### config.mk
export PLATFORM = ihp-sg13g2
export DESIGN_NAME = updown_sweep_ctrl_flat
export DESIGN_NICKNAME = d
export VERILOG_FILES = /design/src/rtl/updown_sweep_ctrl_if.sv /design/src/rtl/updown_sweep_ctrl.sv /design/src/flat_wrapper.sv
export SDC_FILE = /design/constraint.sdc
export NUM_CORES = 1
export LEC_CHECK = 0
export BUFFER_PORTS_ARGS = -buffer_cell sg13g2_buf_2
export CORE_ASPECT_RATIO = 1.5
export CORE_MARGIN = 25
export CORE_UTILIZATION = 30
export CTS_CLUSTER_SIZE = 6
export DETAILED_ROUTE_END_ITERATION = 12
export GPL_TIMING_DRIVEN = 0
export PLACE_DENSITY = 0.53
export SYNTH_ARGS = -nofsm -noshare
export SYNTH_HDL_FRONTEND = slang
export SYNTH_SLANG_ARGS = --single-unit
### constraint.sdc
create_clock -name clk -period 1.33 [get_ports clk]
set_input_delay 0.1995 -clock clk [delete_from_list [all_inputs] [get_ports clk]]
set_output_delay 0.1995 -clock clk [all_outputs]
set_load 0.005 [all_outputs]
### src/rtl/updown_sweep_ctrl_if.sv
// Bundle of control, limit, feedback and status signals for the sweep controller.
// master = the environment (stimulus + counter); slave = the controller.
interface updown_sweep_ctrl_if;
  logic       start;
  logic       abort;
  logic [7:0] lo_lim;
  logic [7:0] hi_lim;
  logic [3:0] n_sweeps;
  logic [7:0] count;
  logic       cnt_en;
  logic       cnt_dir;
  logic       cnt_clr;
  logic       busy;
  logic       done;
  logic       err;
  logic [3:0] sweep_cnt;

  modport master (
    output start, abort, lo_lim, hi_lim, n_sweeps, count,
    input  cnt_en, cnt_dir, cnt_clr, busy, done, err, sweep_cnt
  );

  modport slave (
    input  start, abort, lo_lim, hi_lim, n_sweeps, count,
    output cnt_en, cnt_dir, cnt_clr, busy, done, err, sweep_cnt
  );
endinterface

### src/rtl/updown_sweep_ctrl.sv
// Drives an external up/down counter in a triangle between latched lo/hi limits.
// Latency: outputs are Moore-decoded from state; err is registered one cycle after a rejected start.
// Flow control: start is accepted in IDLE only; abort returns to IDLE on the next edge.
module updown_sweep_ctrl (
  input  logic                  clk,
  input  logic                  rst,
  updown_sweep_ctrl_if.slave    bus
);

  typedef enum logic [2:0] {
    IDLE  = 3'd0,
    CLEAR = 3'd1,
    UP    = 3'd2,
    DOWN  = 3'd3,
    DONE  = 3'd4
  } state_t;

  state_t     state;
  state_t     state_nxt;
  logic [7:0] lo_q;
  logic [7:0] hi_q;
  logic [3:0] n_q;
  logic [3:0] sweep_q;
  logic       err_q;

  // Start request seen in IDLE; abort masks it. Limits checked on the live inputs.
  logic       start_req;
  logic       lim_ok;
  logic [7:0] hi_m1;
  logic [7:0] lo_p1;
  logic [3:0] sweep_inc;
  logic       at_top;
  logic       at_bottom;

  assign start_req = (state == IDLE) && bus.start && !bus.abort;
  assign lim_ok    = (bus.lo_lim < bus.hi_lim) && (bus.n_sweeps != 4'd0);
  // lo < hi is guaranteed for latched values, so neither of these can wrap.
  assign hi_m1     = hi_q - 8'd1;
  assign lo_p1     = lo_q + 8'd1;
  assign sweep_inc = sweep_q + 4'd1;
  // The counter reaches the turn-around value on the same edge the state flips.
  assign at_top    = (bus.count == hi_m1);
  assign at_bottom = (bus.count == lo_p1);

  // State register.
  always_ff @(posedge clk or posedge rst) begin
    if (rst) state <= IDLE;
    else     state <= state_nxt;
  end

  // Next-state logic; abort overrides every other transition.
  always_comb begin
    state_nxt = state;
    if (bus.abort && state != IDLE) begin
      state_nxt = IDLE;
    end else begin
      case (state)
        IDLE:    if (start_req && lim_ok) state_nxt = CLEAR;
        CLEAR:   state_nxt = UP;
        UP:      if (at_top) state_nxt = DOWN;
        DOWN:    if (at_bottom) state_nxt = (sweep_inc == n_q) ? DONE : UP;
        DONE:    state_nxt = IDLE;
        default: state_nxt = IDLE;
      endcase
    end
  end

  // Limit latch, sweep counter and rejected-start pulse.
  always_ff @(posedge clk or posedge rst) begin
    if (rst) begin
      lo_q    <= 8'd0;
      hi_q    <= 8'd0;
      n_q     <= 4'd0;
      sweep_q <= 4'd0;
      err_q   <= 1'b0;
    end else begin
      err_q <= start_req && !lim_ok;
      if (start_req && lim_ok) begin
        lo_q    <= bus.lo_lim;
        hi_q    <= bus.hi_lim;
        n_q     <= bus.n_sweeps;
        sweep_q <= 4'd0;
      end else if (state == DOWN && !bus.abort && at_bottom) begin
        sweep_q <= sweep_inc;
      end
    end
  end

  // Moore output decode from state.
  always_comb begin
    bus.cnt_en  = 1'b0;
    bus.cnt_dir = 1'b0;
    bus.cnt_clr = 1'b0;
    bus.busy    = 1'b0;
    bus.done    = 1'b0;
    case (state)
      CLEAR: begin
        bus.cnt_clr = 1'b1;
        bus.busy    = 1'b1;
      end
      UP: begin
        bus.cnt_en = 1'b1;
        bus.busy   = 1'b1;
      end
      DOWN: begin
        bus.cnt_en  = 1'b1;
        bus.cnt_dir = 1'b1;
        bus.busy    = 1'b1;
      end
      DONE: begin
        bus.done = 1'b1;
        bus.busy = 1'b1;
      end
      default: ;
    endcase
  end

  assign bus.err       = err_q;
  assign bus.sweep_cnt = sweep_q;

endmodule

### src/flat_wrapper.sv
// flat-port wrapper written by rule: the top's interface ports become plain ports
module updown_sweep_ctrl_flat 
  (clk, rst, bus_start, bus_abort, bus_lo_lim, bus_hi_lim, bus_n_sweeps, bus_count, bus_cnt_en, bus_cnt_dir, bus_cnt_clr, bus_busy, bus_done, bus_err, bus_sweep_cnt);
  updown_sweep_ctrl_if bus_i ();
  input  logic clk;
  input  logic rst;
  input wire logic [$bits(bus_i.start)-1:0] bus_start;
  input wire logic [$bits(bus_i.abort)-1:0] bus_abort;
  input wire logic [$bits(bus_i.lo_lim)-1:0] bus_lo_lim;
  input wire logic [$bits(bus_i.hi_lim)-1:0] bus_hi_lim;
  input wire logic [$bits(bus_i.n_sweeps)-1:0] bus_n_sweeps;
  input wire logic [$bits(bus_i.count)-1:0] bus_count;
  output wire logic [$bits(bus_i.cnt_en)-1:0] bus_cnt_en;
  output wire logic [$bits(bus_i.cnt_dir)-1:0] bus_cnt_dir;
  output wire logic [$bits(bus_i.cnt_clr)-1:0] bus_cnt_clr;
  output wire logic [$bits(bus_i.busy)-1:0] bus_busy;
  output wire logic [$bits(bus_i.done)-1:0] bus_done;
  output wire logic [$bits(bus_i.err)-1:0] bus_err;
  output wire logic [$bits(bus_i.sweep_cnt)-1:0] bus_sweep_cnt;
  assign bus_i.start = bus_start;
  assign bus_i.abort = bus_abort;
  assign bus_i.lo_lim = bus_lo_lim;
  assign bus_i.hi_lim = bus_hi_lim;
  assign bus_i.n_sweeps = bus_n_sweeps;
  assign bus_i.count = bus_count;
  assign bus_cnt_en = bus_i.cnt_en;
  assign bus_cnt_dir = bus_i.cnt_dir;
  assign bus_cnt_clr = bus_i.cnt_clr;
  assign bus_busy = bus_i.busy;
  assign bus_done = bus_i.done;
  assign bus_err = bus_i.err;
  assign bus_sweep_cnt = bus_i.sweep_cnt;
  updown_sweep_ctrl u_core (.clk(clk), .rst(rst), .bus(bus_i));
endmodule
==> reports/results.md, run 1 <==
| Stage | Parameter | Reported |
|:---|:---|:---|
| finish | Diode count | 0 |
| hold path | Path type of the worst min-delay path | in -> reg |
| sta | Max-slew headroom at the worst pin | 90.47% |
| clock tree | Clock latency on the worst-skew pair | 190 ps |
| floorplanning | Count of boundary I/O pins | 42 |
| pwr | Maximum VDD drop | 3.501 mV |
| sta | Maximum frequency from static timing analysis | 781.3 MHz |
| route | Routed wire length on Metal3 | 2.887 mm |
| sta | Period utilization | 96.24% |
| yosys | Count of different cell masters after synthesis | 27 |
| sta | Slew at the pin closest to its max-slew limit | 239.0 ps |
| clock tree | CTS tree | done |
| critical path | CP startpoint kind | register |
| route | Wl on Metal2 | 4.484 mm |
| clock tree | Clk pin slew, worst setup/hold paths | 50 ps |
| critical path | Required time worst endpoint | 1410 ps |
| sta | Smallest hold slack | 171.4 ps |
| clock tree | Root Driver | buf_4 |
| critical path | Type of the setup path with the least slack | reg -> reg |
| floorplanning | Core Rows | 34 |
| route | Wire length on Metal4 | 210 um |
| yosys | Sequential cell area fraction in the yosys report | 40.26% |
| clock tree | CTS Buffer Depth | 2 |
| floorplanning | Die X | 137.0 um |
| finish | Commonest cells after routing, fill and taps aside | buf_2 (42), buf_1 (30), mux2_1 (23) |
| floorplanning | Area of the die | 0.02473 mm^2 |
| sta | Number of max-slew violations in the final report | 0 |
| route | Total routed wirelength | 7.582 mm |
| global route | Via count of the first global-routing pass | 1727 |
| clock tree | H-tree depth | 2 |
| finish | Leading cell type in the layout, fill and taps excluded | buf_2 |
| global route | Global-route wire length before repair | 11.67 mm |
| pwr | Power density of the placed cells | 596.8 mW/mm^2 |
| job | Max cap viols | 0 |
| critical path | Critical Path AT | 1360 ps |
| placed design | GP Congestion | 0.4798 |
| critical path | Maximum fanout count along the critical path | 5 |
| route | DRC violation total after the first TritonRoute iteration | 77 |
| finish | Fraction of final layout cells with drive strength greater than 1 | 23.23% |
| sta | # setup viols final | 0 |
| yosys | Syn_nets | 248 |
| finish | Final net count | 331 |
| sta | Number of max-fanout violations in the final report | 0 |
| yosys | Yosys warnings | 1 |
| yosys | Leading register cell type out of synthesis | dfrbpq_1 |
| finish | Area of all placed cells without fillers | 0.004364 mm^2 |
| route | DR vias | 1705 |
| sta | Crit path time final | 1280 ps |
| route | Post-detailed-route via-to-cell ratio | 5.741 |
| global route | Total routing resource utilization after global routing | 4.184% |
| placed design | Post-detailed-placement half-perimeter wirelength | 6.080 mm |
| route | Remaining DRCs | 0 |
| yosys | Gate count after technology mapping | 216 |
| clock tree | Number of CTS-inserted buffers | 5 |
| sta | Clock skew | 2.950 ps |
| global route | Antenna violations before repair | 0 |
| floorplanning | Number of well taps | 0 |
| placed design | Cell area after placement | 0.003837 mm^2 |
| clock tree | Quantity of hold-fixing buffers added after cts | 0 |
| pwr | Static leakage power | 445.8 nW |
| critical path | Endpoint class of the critical path | register |
| floorplanning | Vertical extent of the die | 180.5 um |
| global route | Maximum number of pins on one net before global-route repair | 9 |
| finish | Layout overhead on the synthesized area | 28.06% |
| route | Post-DRT Antenna Nets | 0 |
| floorplanning | Core box area | 0.01110 mm^2 |
| yosys | Area of the mapped netlist | 0.003407 mm^2 |
| sta | Setup repair after global routing missed its margin | yes |
| route | Router iterations before antenna repair | 4 |
| global route | Total overflow reported by the global router | 0 |
| route | Mean routed wirelength per cell | 25.53 um |
| yosys | Number of register bits inferred by synthesis | 28 |
| route | Top routing layer used | Metal4 |
| floorplanning | Starting density of the core | 30.69% |
| placed design | Number of input and output port buffers inserted | 41 |
| sta | Final Hold Viols | 0 |
| yosys | Post-synthesis average cell area | 15.78 um^2 |
| status | Outcome | complete, no violations |
| clock tree | Number of clock sinks seen by CTS | 28 |
[flip-flops by register name (all words and copies together), names as in the netlist]
| name | flops |
|---|---|
| u_core.bus.err | 1 |
| u_core.n_q | 4 |
| u_core.lo_q | 8 |
| u_core.state | 3 |
| u_core.hi_q | 8 |
| u_core.bus.sweep_cnt | 4 |
[power by group]
group	internal, W	switching (W)
clock	0.000139	0.000177
sequential	0.00144	0.000146
combinational	0.000401	0.000298
[cell type report]
class	instances	area, um^2
fillers	712	6741
multi-input cells	167	1874
flip-flops and latches	28	1384
repair buffers	76	780.2
plain buffers	4	159.7
inverters	17	92.53
clock buffers	5	72.58
[repair_timing]
item,4_1_cts,5_1_grt
pin swaps,5,13
cloned,0,0
setup buffers,17,12
setup endpoints to repair,21,23
resized for setup,11,17
hold endpoints to repair,0,0
[Yosys cell counts (2+ instances only)]
| library cell | number | area share [%] |
|---|---|---|
| mux2_1 | 23 | 12 |
| nand2_1 | 13 | 2.8 |
| nand4_1 | 8 | 2.6 |
| xor2_1 | 6 | 2.6 |
| and2_1 | 3 | 0.80 |
| nand3b_1 | 2 | 0.75 |
| xnor2_1 | 7 | 3.0 |
| nand3_1 | 4 | 1.1 |
| nand2b_1 | 11 | 2.9 |
| inv_1 | 17 | 2.7 |
| or3_1 | 2 | 0.75 |
| o21ai_1 | 14 | 3.7 |
| nor4_1 | 7 | 2.2 |
| buf_8 | 4 | 2.8 |
| nor2b_1 | 12 | 3.2 |
| nor2_1 | 20 | 4.3 |
| and3_1 | 3 | 1.1 |
| or4_1 | 2 | 0.85 |
| nor3_1 | 5 | 1.3 |
| dfrbpq_1 | 28 | 40 |
| a221oi_1 | 5 | 2.1 |
| a21oi_1 | 11 | 2.9 |
| a22oi_1 | 4 | 1.3 |
| or2_1 | 2 | 0.53 |
[worst paths after layout]
check | start | end | slack [ps] | cells after the start
max | u_core.lo_q[1] | u_core.bus.sweep_cnt[1] | 50 | 7
min | bus_n_sweeps[0] | u_core.n_q[0] | 170 | 3
max reg2reg | u_core.lo_q[1] | u_core.bus.sweep_cnt[1] | 50 | 7
min reg2reg | u_core.n_q[0] | u_core.n_q[0] | 330 | 2
max in group asynchronous | rst | u_core.lo_q[6] | 690 | 4
min in group asynchronous | rst | u_core.state[0] | 520 | 4
[critical path, stage by stage, from the launching register on]
cell      delay, ps
dfrbpq_2        210
and3_1          150
nand4_1         150
or2_1           150
a22oi_1          80
buf_2           120
nand4_1         160
mux2_1          160
[routing by layer]
| metal | vias to the layer above | GRT usage, % |
|---|---|---|
| Metal1 | 948 | - |
| Metal5 | - | 0 |
| Metal2 | 731 | 11.80 |
| Metal4 | 0 | 0.1623 |
| Metal3 | 26 | 5.528 |
[logic make-up after synthesis]
group / after synthesis / synth area share, %
flip-flops: 28 / 40.26
AND/OR/NAND/NOR: 96 / 25.99
multiplexers: 23 / 12.25
XOR/XNOR: 13 / 5.538
AO/OA/AOI/OAI: 35 / 10.49
buffers and inverters: 21 / 5.485
[through the flow]
| step | util, % | cells | TNS, ps | power (W) | worst slack, ps |
|---|---|---|---|---|---|
| after floorplan | - | 216 | 0 | 0.002022 | 66.24 |
| after global routing | 39.30 | 297 | -262.4 | 0.002742 | -41.91 |
| after CTS | 36.85 | 287 | 0 | 0.002551 | 10.25 |
| after detailed placement | 34.56 | 265 | -7497 | 0.002201 | -382.4 |
| after global placement | 34.04 | 257 | -2915 | 0.002186 | -136.3 |
| final | 39.30 | 297 | 0 | 0.002604 | 50.02 |
Power figures use the tool's default switching activity.
==> run 2, diff against run 1 <==
CTS_CLUSTER_SIZE = 7   (was 6)
REMOVE_ABC_BUFFERS = 1   (was default)
==> reports/results.md, run 2 (synthesis gave the netlist of run 1 again) <==
| Stage | Parameter | Reported | Delta |
|:---|:---|:---|:---|
| route | Post-DRT Antenna Nets | 0 | unchanged |
| pwr | Comb power frac | 26.2% | was 26.8% |
| pwr | Power dissipated by switching net loads | 0.0006300 W | was 0.0006200 W |
| route | Wl on Metal2 | 4.590 mm | was 4.484 mm |
| pwr | Power density of the placed cells | 613.6 mW/mm^2 | was 596.8 mW/mm^2 |
| route | Wire length on Metal4 | 128 um | was 210 um |
| critical path | Worst-case register-to-register setup slack | 30 ps | was 50 ps |
| sta | Max-slew headroom at the worst pin | 86.31% | was 90.47% |
| critical path | Critical path's largest stage delay | 210 ps | about the same |
| clock tree | Quantity of hold-fixing buffers added after cts | 0 | unchanged |
| sta | Maximum frequency from static timing analysis | 768.5 MHz | was 781.3 MHz |
| clock tree | CTS Buffer Depth | 2 | unchanged |
| finish | Layout overhead on the synthesized area | 24.33% | was 28.06% |
| floorplanning | Die X | 137.0 um | unchanged |
| sta | Final Hold Viols | 0 | unchanged |
| critical path | Critical path cell sequence | and3_1, nand4_1, or2_1, a22oi_1, buf_2, nand4_1, mux2_1 | unchanged |
| floorplanning | Core Rows | 34 | unchanged |
| critical path | Most prevalent standard cell on the critical path | nand4_1 | unchanged |
| finish | Regs by FF count | u_core.hi_q: 8 flops, u_core.lo_q: 8 flops | unchanged |
| global route | Maximum number of pins on one net before global-route repair | 9 | unchanged |
| critical path | Critical Path AT | 1380 ps | was 1360 ps |
| finish | Diode count | 0 | unchanged |
| job | Max cap viols | 0 | unchanged |
| finish | Area of all placed cells without fillers | 0.004237 mm^2 | was 0.004364 mm^2 |
| global route | Global-route wire length before repair | 11.24 mm | was 11.67 mm |
| placed design | Post-detailed-placement half-perimeter wirelength | 5.885 mm | was 6.080 mm |
| clock tree | Number of clock sinks seen by CTS | 28 | unchanged |
| global route | Antenna violations before repair | 0 | unchanged |
| critical path | Required time worst endpoint | 1410 ps | about the same |
| critical path | Length in cells of the worst reg-to-reg path | 7 | unchanged |
| placed design | GP Congestion | 0.4764 | was 0.4798 |
| pwr | Register share of total power | 61.5% | was 61.1% |
| critical path | Endpoint class of the critical path | register | unchanged |
| route | Total routed wirelength | 7.590 mm | was 7.582 mm |
| route | DR vias | 1788 | was 1705 |
| placed design | Pre-CTS setup slack | -471.2 ps | was -382.4 ps |
| critical path | CP startpoint kind | register | unchanged |
| finish | Fraction of final layout cells with drive strength greater than 1 | 23.91% | was 23.23% |
| floorplanning | Vertical extent of the die | 180.5 um | unchanged |
| clock tree | Clock latency on the worst-skew pair | 200 ps | was 190 ps |
| sta | Clock skew | 4.307 ps | was 2.950 ps |
| placed design | Number of input and output port buffers inserted | 41 | unchanged |
| floorplanning | Number of well taps | 0 | unchanged |
| route | Routed wire length on Metal3 | 2.871 mm | was 2.887 mm |
| critical path | Type of the setup path with the least slack | reg -> reg | unchanged |
| global route | Total routing resource utilization after global routing | 4.042% | was 4.184% |
| pwr | Cell-internal power | 0.001969 W | was 0.001984 W |
| global route | Via count of the first global-routing pass | 1639 | was 1727 |
| finish | Commonest cells after routing, fill and taps aside | buf_2 (44), buf_1 (30), mux2_1 (23) | was buf_2 (42), buf_1 (30), mux2_1 (23) |
| sta | Period utilization | 97.83% | was 96.24% |
| hold path | Worst Hold Depth | 3 | unchanged |
| floorplanning | Area of the die | 0.02473 mm^2 | unchanged |
| sta | Crit path time final | 1301 ps | was 1280 ps |
| route | Mean routed wirelength per cell | 25.56 um | was 25.53 um |
| sta | Slew at the pin closest to its max-slew limit | 343.4 ps | was 239.0 ps |
| sta | Number of max-fanout violations in the final report | 0 | unchanged |
| pwr | Clock power share | 12.3% | was 12.1% |
| pwr | Maximum VDD drop | 6.869 mV | was 3.501 mV |
| critical path | Max stage delay cell, worst path | dfrbpq_2 | unchanged |
| floorplanning | Core box area | 0.01110 mm^2 | unchanged |
| route | Post-detailed-route via-to-cell ratio | 6.020 | was 5.741 |
| sta | Setup repair after global routing missed its margin | yes | unchanged |
| floorplanning | Count of boundary I/O pins | 42 | unchanged |
| sta | Number of max-slew violations in the final report | 0 | unchanged |
| status | Outcome | complete, no violations | unchanged |
| sta | Setup TNS | 0 ps | unchanged |
| clock tree | H-tree depth | 2 | unchanged |
| finish | Final net count | 331 | unchanged |
| clock tree | CTS tree | done | unchanged |
| sta | # setup viols final | 0 | unchanged |
| route | Remaining DRCs | 0 | unchanged |
| clock tree | Clk pin slew, worst setup/hold paths | 50 ps | about the same |
| route | Router iterations before antenna repair | 4 | unchanged |
| pwr | Overall power after layout | 0.002600 W | was 0.002604 W |
| finish | Number of fillers in the final layout | 726 | was 712 |
| critical path | Maximum fanout count along the critical path | 5 | unchanged |
| pwr | Static leakage power | 449.5 nW | was 445.8 nW |
| hold path | Path type of the worst min-delay path | in -> reg | unchanged |
| floorplanning | Starting density of the core | 30.69% | unchanged |
| route | DRC violation total after the first TritonRoute iteration | 96 | was 77 |
| clock tree | Root Driver | buf_4 | unchanged |
| pwr | Net Sw Frac | 24.23% | was 23.81% |
| sta | Final setup margin | 28.83 ps | was 50.02 ps |
| global route | Total overflow reported by the global router | 0 | unchanged |
| clock tree | Number of CTS-inserted buffers | 5 | unchanged |
| finish | Leading cell type in the layout, fill and taps excluded | buf_2 | unchanged |
| placed design | Cell area after placement | 0.003758 mm^2 | was 0.003837 mm^2 |
## run 2: changes by cell type in the layout (fill, tap and decap cells not counted), moves of 2 or more
cell / change
buf_2: +2
dfrbpq_1: -2
buf_4: +2
buf_16: -4
dfrbpq_2: +2
## run 2: final cells by class
type	instances	area, um^2	share of cell area, %
Multi-Input combinational cell	167	1878	44.33
Inverter	17	92.53	2.184
Clock buffer	5	72.58	1.713
Timing Repair Buffer	80	805.6	19.02
Sequential cell	28	1388	32.76
## run 2: path summary, 6_finish.rpt
path	startpoint	end
max	u_core.lo_q[1]	u_core.bus.sweep_cnt[1]
min	bus_lo_lim[0]	u_core.lo_q[0]
max reg2reg	u_core.lo_q[1]	u_core.bus.sweep_cnt[1]
min reg2reg	u_core.n_q[0]	u_core.n_q[0]
max in group asynchronous	rst	u_core.bus.sweep_cnt[3]
min in group asynchronous	rst	u_core.state[0]
## run 2: per-stage QoR
| stage | hold WS, ps | utilization [%] | instances |
|---|---|---|---|
| after floorplan | 289.7 | - | 212 |
| after global placement | 308.1 | 33.19 | 253 |
| after detailed placement | 307.0 | 33.84 | 263 |
| after CTS | 160.6 | 35.80 | 282 |
| after global routing | 153.6 | 38.15 | 297 |
| final | 166.7 | 38.15 | 297 |
## run 2: critical path: cells and delay by family (launching register included)
family	cells	cell delay [ps]
muxes	1	170
AOI/OAI and AO/OA	1	110
buffers and inverters	1	120
and+or+nand+nor	4	580
DFF	1	210
## run 2: power by group through the flow
stage | Combinational [W] | Sequential (W) | Clock (W)
after floorplan | 0.000463 | 0.00155 | 0
after global placement | 0.000586 | 0.00160 | 0
after detailed placement | 0.000588 | 0.00160 | 0
after CTS | 0.000616 | 0.00159 | 0.000329
after global routing | 0.000748 | 0.00163 | 0.000356
final | 0.000682 | 0.00160 | 0.000319
## run 2: routing by layer
layer	vias to the layer above	GRT usage (%)	part of all wire (%)
Metal1	944	-	-
Metal2	815	11.63	60
Metal3	29	5.276	38
Metal4	0	0	1.7
Metal5	-	0	0
## run 2: timing repair
action | in CTS | in global routing
gates cloned | 0 | 0
resized for setup | 11 | 18
endpoints found under the setup margin | 25 | 19
setup buffers | 14 | 16
pin swaps | 5 | 13
==> run 3, diff against run 2 <==
CORE_ASPECT_RATIO = 1.25   (was 1.5)
==> reports/results.md, run 3 (synthesis gave the netlist of run 1 again) <==
| Stage | Parameter | Reported | Delta |
|:---|:---|:---|:---|
| status | Outcome | complete, no violations | unchanged |
| placed design | Number of input and output port buffers inserted | 41 | unchanged |
| finish | Area occupied by multi-input gates | 0.001909 mm^2 | was 0.001878 mm^2 |
| global route | Total overflow reported by the global router | 0 | unchanged |
| global route | Antenna violations before repair | 0 | unchanged |
| finish | Regs by FF count | u_core.hi_q: 8 flops, u_core.lo_q: 8 flops | unchanged |
| sta | Setup repair after global routing missed its margin | yes | unchanged |
| clock tree | CTS tree | done | unchanged |
| critical path | Required time worst endpoint | 1420 ps | was 1410 ps |
| placed design | Post-detailed-placement half-perimeter wirelength | 5.670 mm | was 5.885 mm |
| placed design | Cell area after placement | 0.003758 mm^2 | unchanged |
| sta | Max-slew headroom at the worst pin | 90.44% | was 86.31% |
| clock tree | H-tree depth | 2 | unchanged |
| critical path | Maximum fanout count along the critical path | 7 | was 5 |
| sta | Crit path time final | 1274 ps | was 1301 ps |
| finish | Layout overhead on the synthesized area | 21.94% | was 24.33% |
| hold path | Hold_sp | bus_n_sweeps[0] | was bus_lo_lim[0] |
| route | Mean routed wirelength per cell | 24.71 um | was 25.56 um |
| route | Routed wire length on Metal3 | 2.953 mm | was 2.871 mm |
| finish | Area of all sequential standard cells | 0.001383 mm^2 | was 0.001388 mm^2 |
| pwr | Power density of the placed cells | 622.7 mW/mm^2 | was 613.6 mW/mm^2 |
| critical path | Reg-to-reg endpoint | u_core.bus.sweep_cnt[3] | was u_core.bus.sweep_cnt[1] |
| clock tree | Number of clock sinks seen by CTS | 28 | unchanged |
| route | Wire length on Metal4 | 66 um | was 128 um |
| clock tree | Quantity of hold-fixing buffers added after cts | 0 | unchanged |
| sta | # setup viols final | 0 | unchanged |
| critical path | Type of the setup path with the least slack | reg -> reg | unchanged |
| critical path | Cell family with most CP delay | simple AND/OR/NAND/NOR gates | unchanged |
| critical path | Critical Path AT | 1360 ps | was 1380 ps |
| finish | Fraction of final layout cells with drive strength greater than 1 | 26.67% | was 23.91% |
| sta | Number of max-slew violations in the final report | 0 | unchanged |
| critical path | Worst-case register-to-register setup slack | 60 ps | was 30 ps |
| placed design | Inst Count DP | 263 | unchanged |
| route | Total routed wirelength | 7.043 mm | was 7.590 mm |
| route | Remaining DRCs | 0 | unchanged |
| critical path | Critical path cell sequence | nand3_1, buf_1, o21ai_1, o21ai_1, a21oi_2, nand4_1, mux2_1 | was and3_1, nand4_1, or2_1, a22oi_1, buf_2, nand4_1, mux2_1 |
| clock tree | CTS Buffer Depth | 2 | unchanged |
| route | Post-DRT Antenna Nets | 0 | unchanged |
| clock tree | Clock latency on the worst-skew pair | 200 ps | about the same |
| pwr | Overall power after layout | 0.002587 W | was 0.002600 W |
| global route | Maximum number of pins on one net before global-route repair | 9 | unchanged |
| job | Max cap viols | 0 | unchanged |
| route | Wl on Metal2 | 4.023 mm | was 4.590 mm |
| finish | Commonest cells after routing, fill and taps aside | buf_2 (43), mux2_1 (23), dfrbpq_1 (22) | was buf_2 (44), buf_1 (30), mux2_1 (23) |
| sta | Period utilization | 95.76% | was 97.83% |
| critical path | Sum of buffers and inverters on the critical path | 1 | unchanged |
| floorplanning | Number of well taps | 0 | unchanged |
| route | DRC violation total after the first TritonRoute iteration | 90 | was 96 |
| critical path | Length in cells of the worst reg-to-reg path | 7 | unchanged |
| sta | Maximum frequency from static timing analysis | 785.2 MHz | was 768.5 MHz |
| critical path | Endpoint class of the critical path | register | unchanged |
| sta | Number of max-fanout violations in the final report | 0 | unchanged |
| finish | Area of all placed cells without fillers | 0.004155 mm^2 | was 0.004237 mm^2 |
| hold path | Path type of the worst min-delay path | in -> reg | unchanged |
| finish | Final design utilization | 37.50% | was 38.15% |
| route | Router iterations before antenna repair | 4 | unchanged |
| sta | Clock skew | 4.319 ps | was 4.307 ps |
| sta | Slew at the pin closest to its max-slew limit | 239.6 ps | was 343.4 ps |
| critical path | Startpoint of the most critical register-to-register path | u_core.lo_q[1] | unchanged |
| hold path | Destination of the worst hold path | u_core.n_q[0] | was u_core.lo_q[0] |
| global route | Via count of the first global-routing pass | 1673 | was 1639 |
| route | Post-detailed-route via-to-cell ratio | 5.923 | was 6.020 |
| sta | Final Hold Viols | 0 | unchanged |
| floorplanning | Starting density of the core | 30.75% | was 30.69% |
| hold path | Worst Hold Depth | 3 | unchanged |
| clock tree | Root Driver | buf_4 | unchanged |
| floorplanning | Vertical extent of the die | 169.2 um | was 180.5 um |
| floorplanning | Core Rows | 31 | was 34 |
| floorplanning | Core box area | 0.01108 mm^2 | was 0.01110 mm^2 |
| finish | Number of fillers in the final layout | 726 | unchanged |
| critical path | Critical path's largest stage delay | 200 ps | was 210 ps |
| critical path | Max stage delay cell, worst path | dfrbpq_2 | unchanged |
| finish | Layout Cells excl Fill | 285 | was 297 |
| floorplanning | Area of the die | 0.02458 mm^2 | was 0.02473 mm^2 |
| pwr | Static leakage power | 452.5 nW | was 449.5 nW |
| global route | Global-route wire length before repair | 10.69 mm | was 11.24 mm |
| critical path | CP startpoint kind | register | unchanged |
| clock tree | Clk pin slew, worst setup/hold paths | 50 ps | about the same |
| finish | Leading cell type in the layout, fill and taps excluded | buf_2 | unchanged |
| finish | Final net count | 319 | was 331 |
| global route | Total routing resource utilization after global routing | 3.950% | was 4.042% |
| critical path | Most prevalent standard cell on the critical path | o21ai_1 | was nand4_1 |
| finish | Diode count | 0 | unchanged |
| pwr | Maximum VDD drop | 5.507 mV | was 6.869 mV |
| route | DR vias | 1688 | was 1788 |
| floorplanning | Die X | 145.3 um | was 137.0 um |
| clock tree | Number of CTS-inserted buffers | 5 | unchanged |
| floorplanning | Count of boundary I/O pins | 42 | unchanged |
| placed design | GP Congestion | 0.5109 | was 0.4764 |
run 3: changes by cell type in the layout (fill, tap and decap cells not counted), moves of 2 or more:
cell / change
buf_1: -12
buf_8: +4
nand2_1: -2
nand2_2: +2
nor2_1: -3
nor3_1: -2
dfrbpq_2: -3
dfrbpq_1: +3
buf_16: -2
nor2_2: +3
nor3_2: +2
run 3: through the flow:
step                      TNS [ps]  worst slack [ps]  hold WS [ps]
after CTS                        0             1.866         151.0
after global routing        -940.6            -69.09         155.8
after global placement      -43530             -1808         305.3
after floorplan             -25550             -1044         289.7
after detailed placement     -8012            -424.2         309.5
final                            0             56.43         162.8
run 3: worst max path at each step:
stage                   start                 endpoint  slack [ps]  depth (start not counted)
5_1_grt         bus_hi_lim[0]            u_core.n_q[2]         -70                          8
3_3_place_gp    bus_hi_lim[0]           u_core.lo_q[0]       -1810                          7
6_report       u_core.lo_q[1]  u_core.bus.sweep_cnt[3]          60                          7
3_5_place_dp    bus_hi_lim[0]           u_core.hi_q[0]        -420                          8
4_1_cts        u_core.lo_q[2]  u_core.bus.sweep_cnt[3]           2                          6
2_1_floorplan   bus_hi_lim[0]           u_core.hi_q[0]       -1040                          5
run 3: area by class of cell:
cell class | count | share of cell area (%)
timing repair buffer | 68 | 16.81
clock buffer | 5 | 1.747
multi-input combinational | 167 | 45.94
sequential | 28 | 33.28
inverter | 17 | 2.227
run 3: power breakdown:
| part | switching [W] | total [W] | internal (W) |
|---|---|---|---|
| clock | 0.000179 | 0.000318 | 0.000139 |
| sequential | 0.000144 | 0.00159 | 0.00145 |
| combinational | 0.000296 | 0.000679 | 0.000383 |
| total | 0.000619 | 0.00259 | 0.00197 |
run 3: tightest hold or removal path: stages:
cell and delay, ps:
buf_2 70, nand2_2 30, o21ai_1 30
run 3: layer usage:
metal	up-vias	track usage, %	share of wire, %
Metal4	0	0	0.94
Metal2	753	10.53	57
Metal5	-	0	0
Metal1	918	-	-
Metal3	17	5.842	42
run 3: timing repair:
action / 4_1_cts / 5_1_grt
setup buffers: 4 / 13
pin swaps: 4 / 16
setup endpoints to repair: 25 / 26
gates resized for setup: 12 / 24
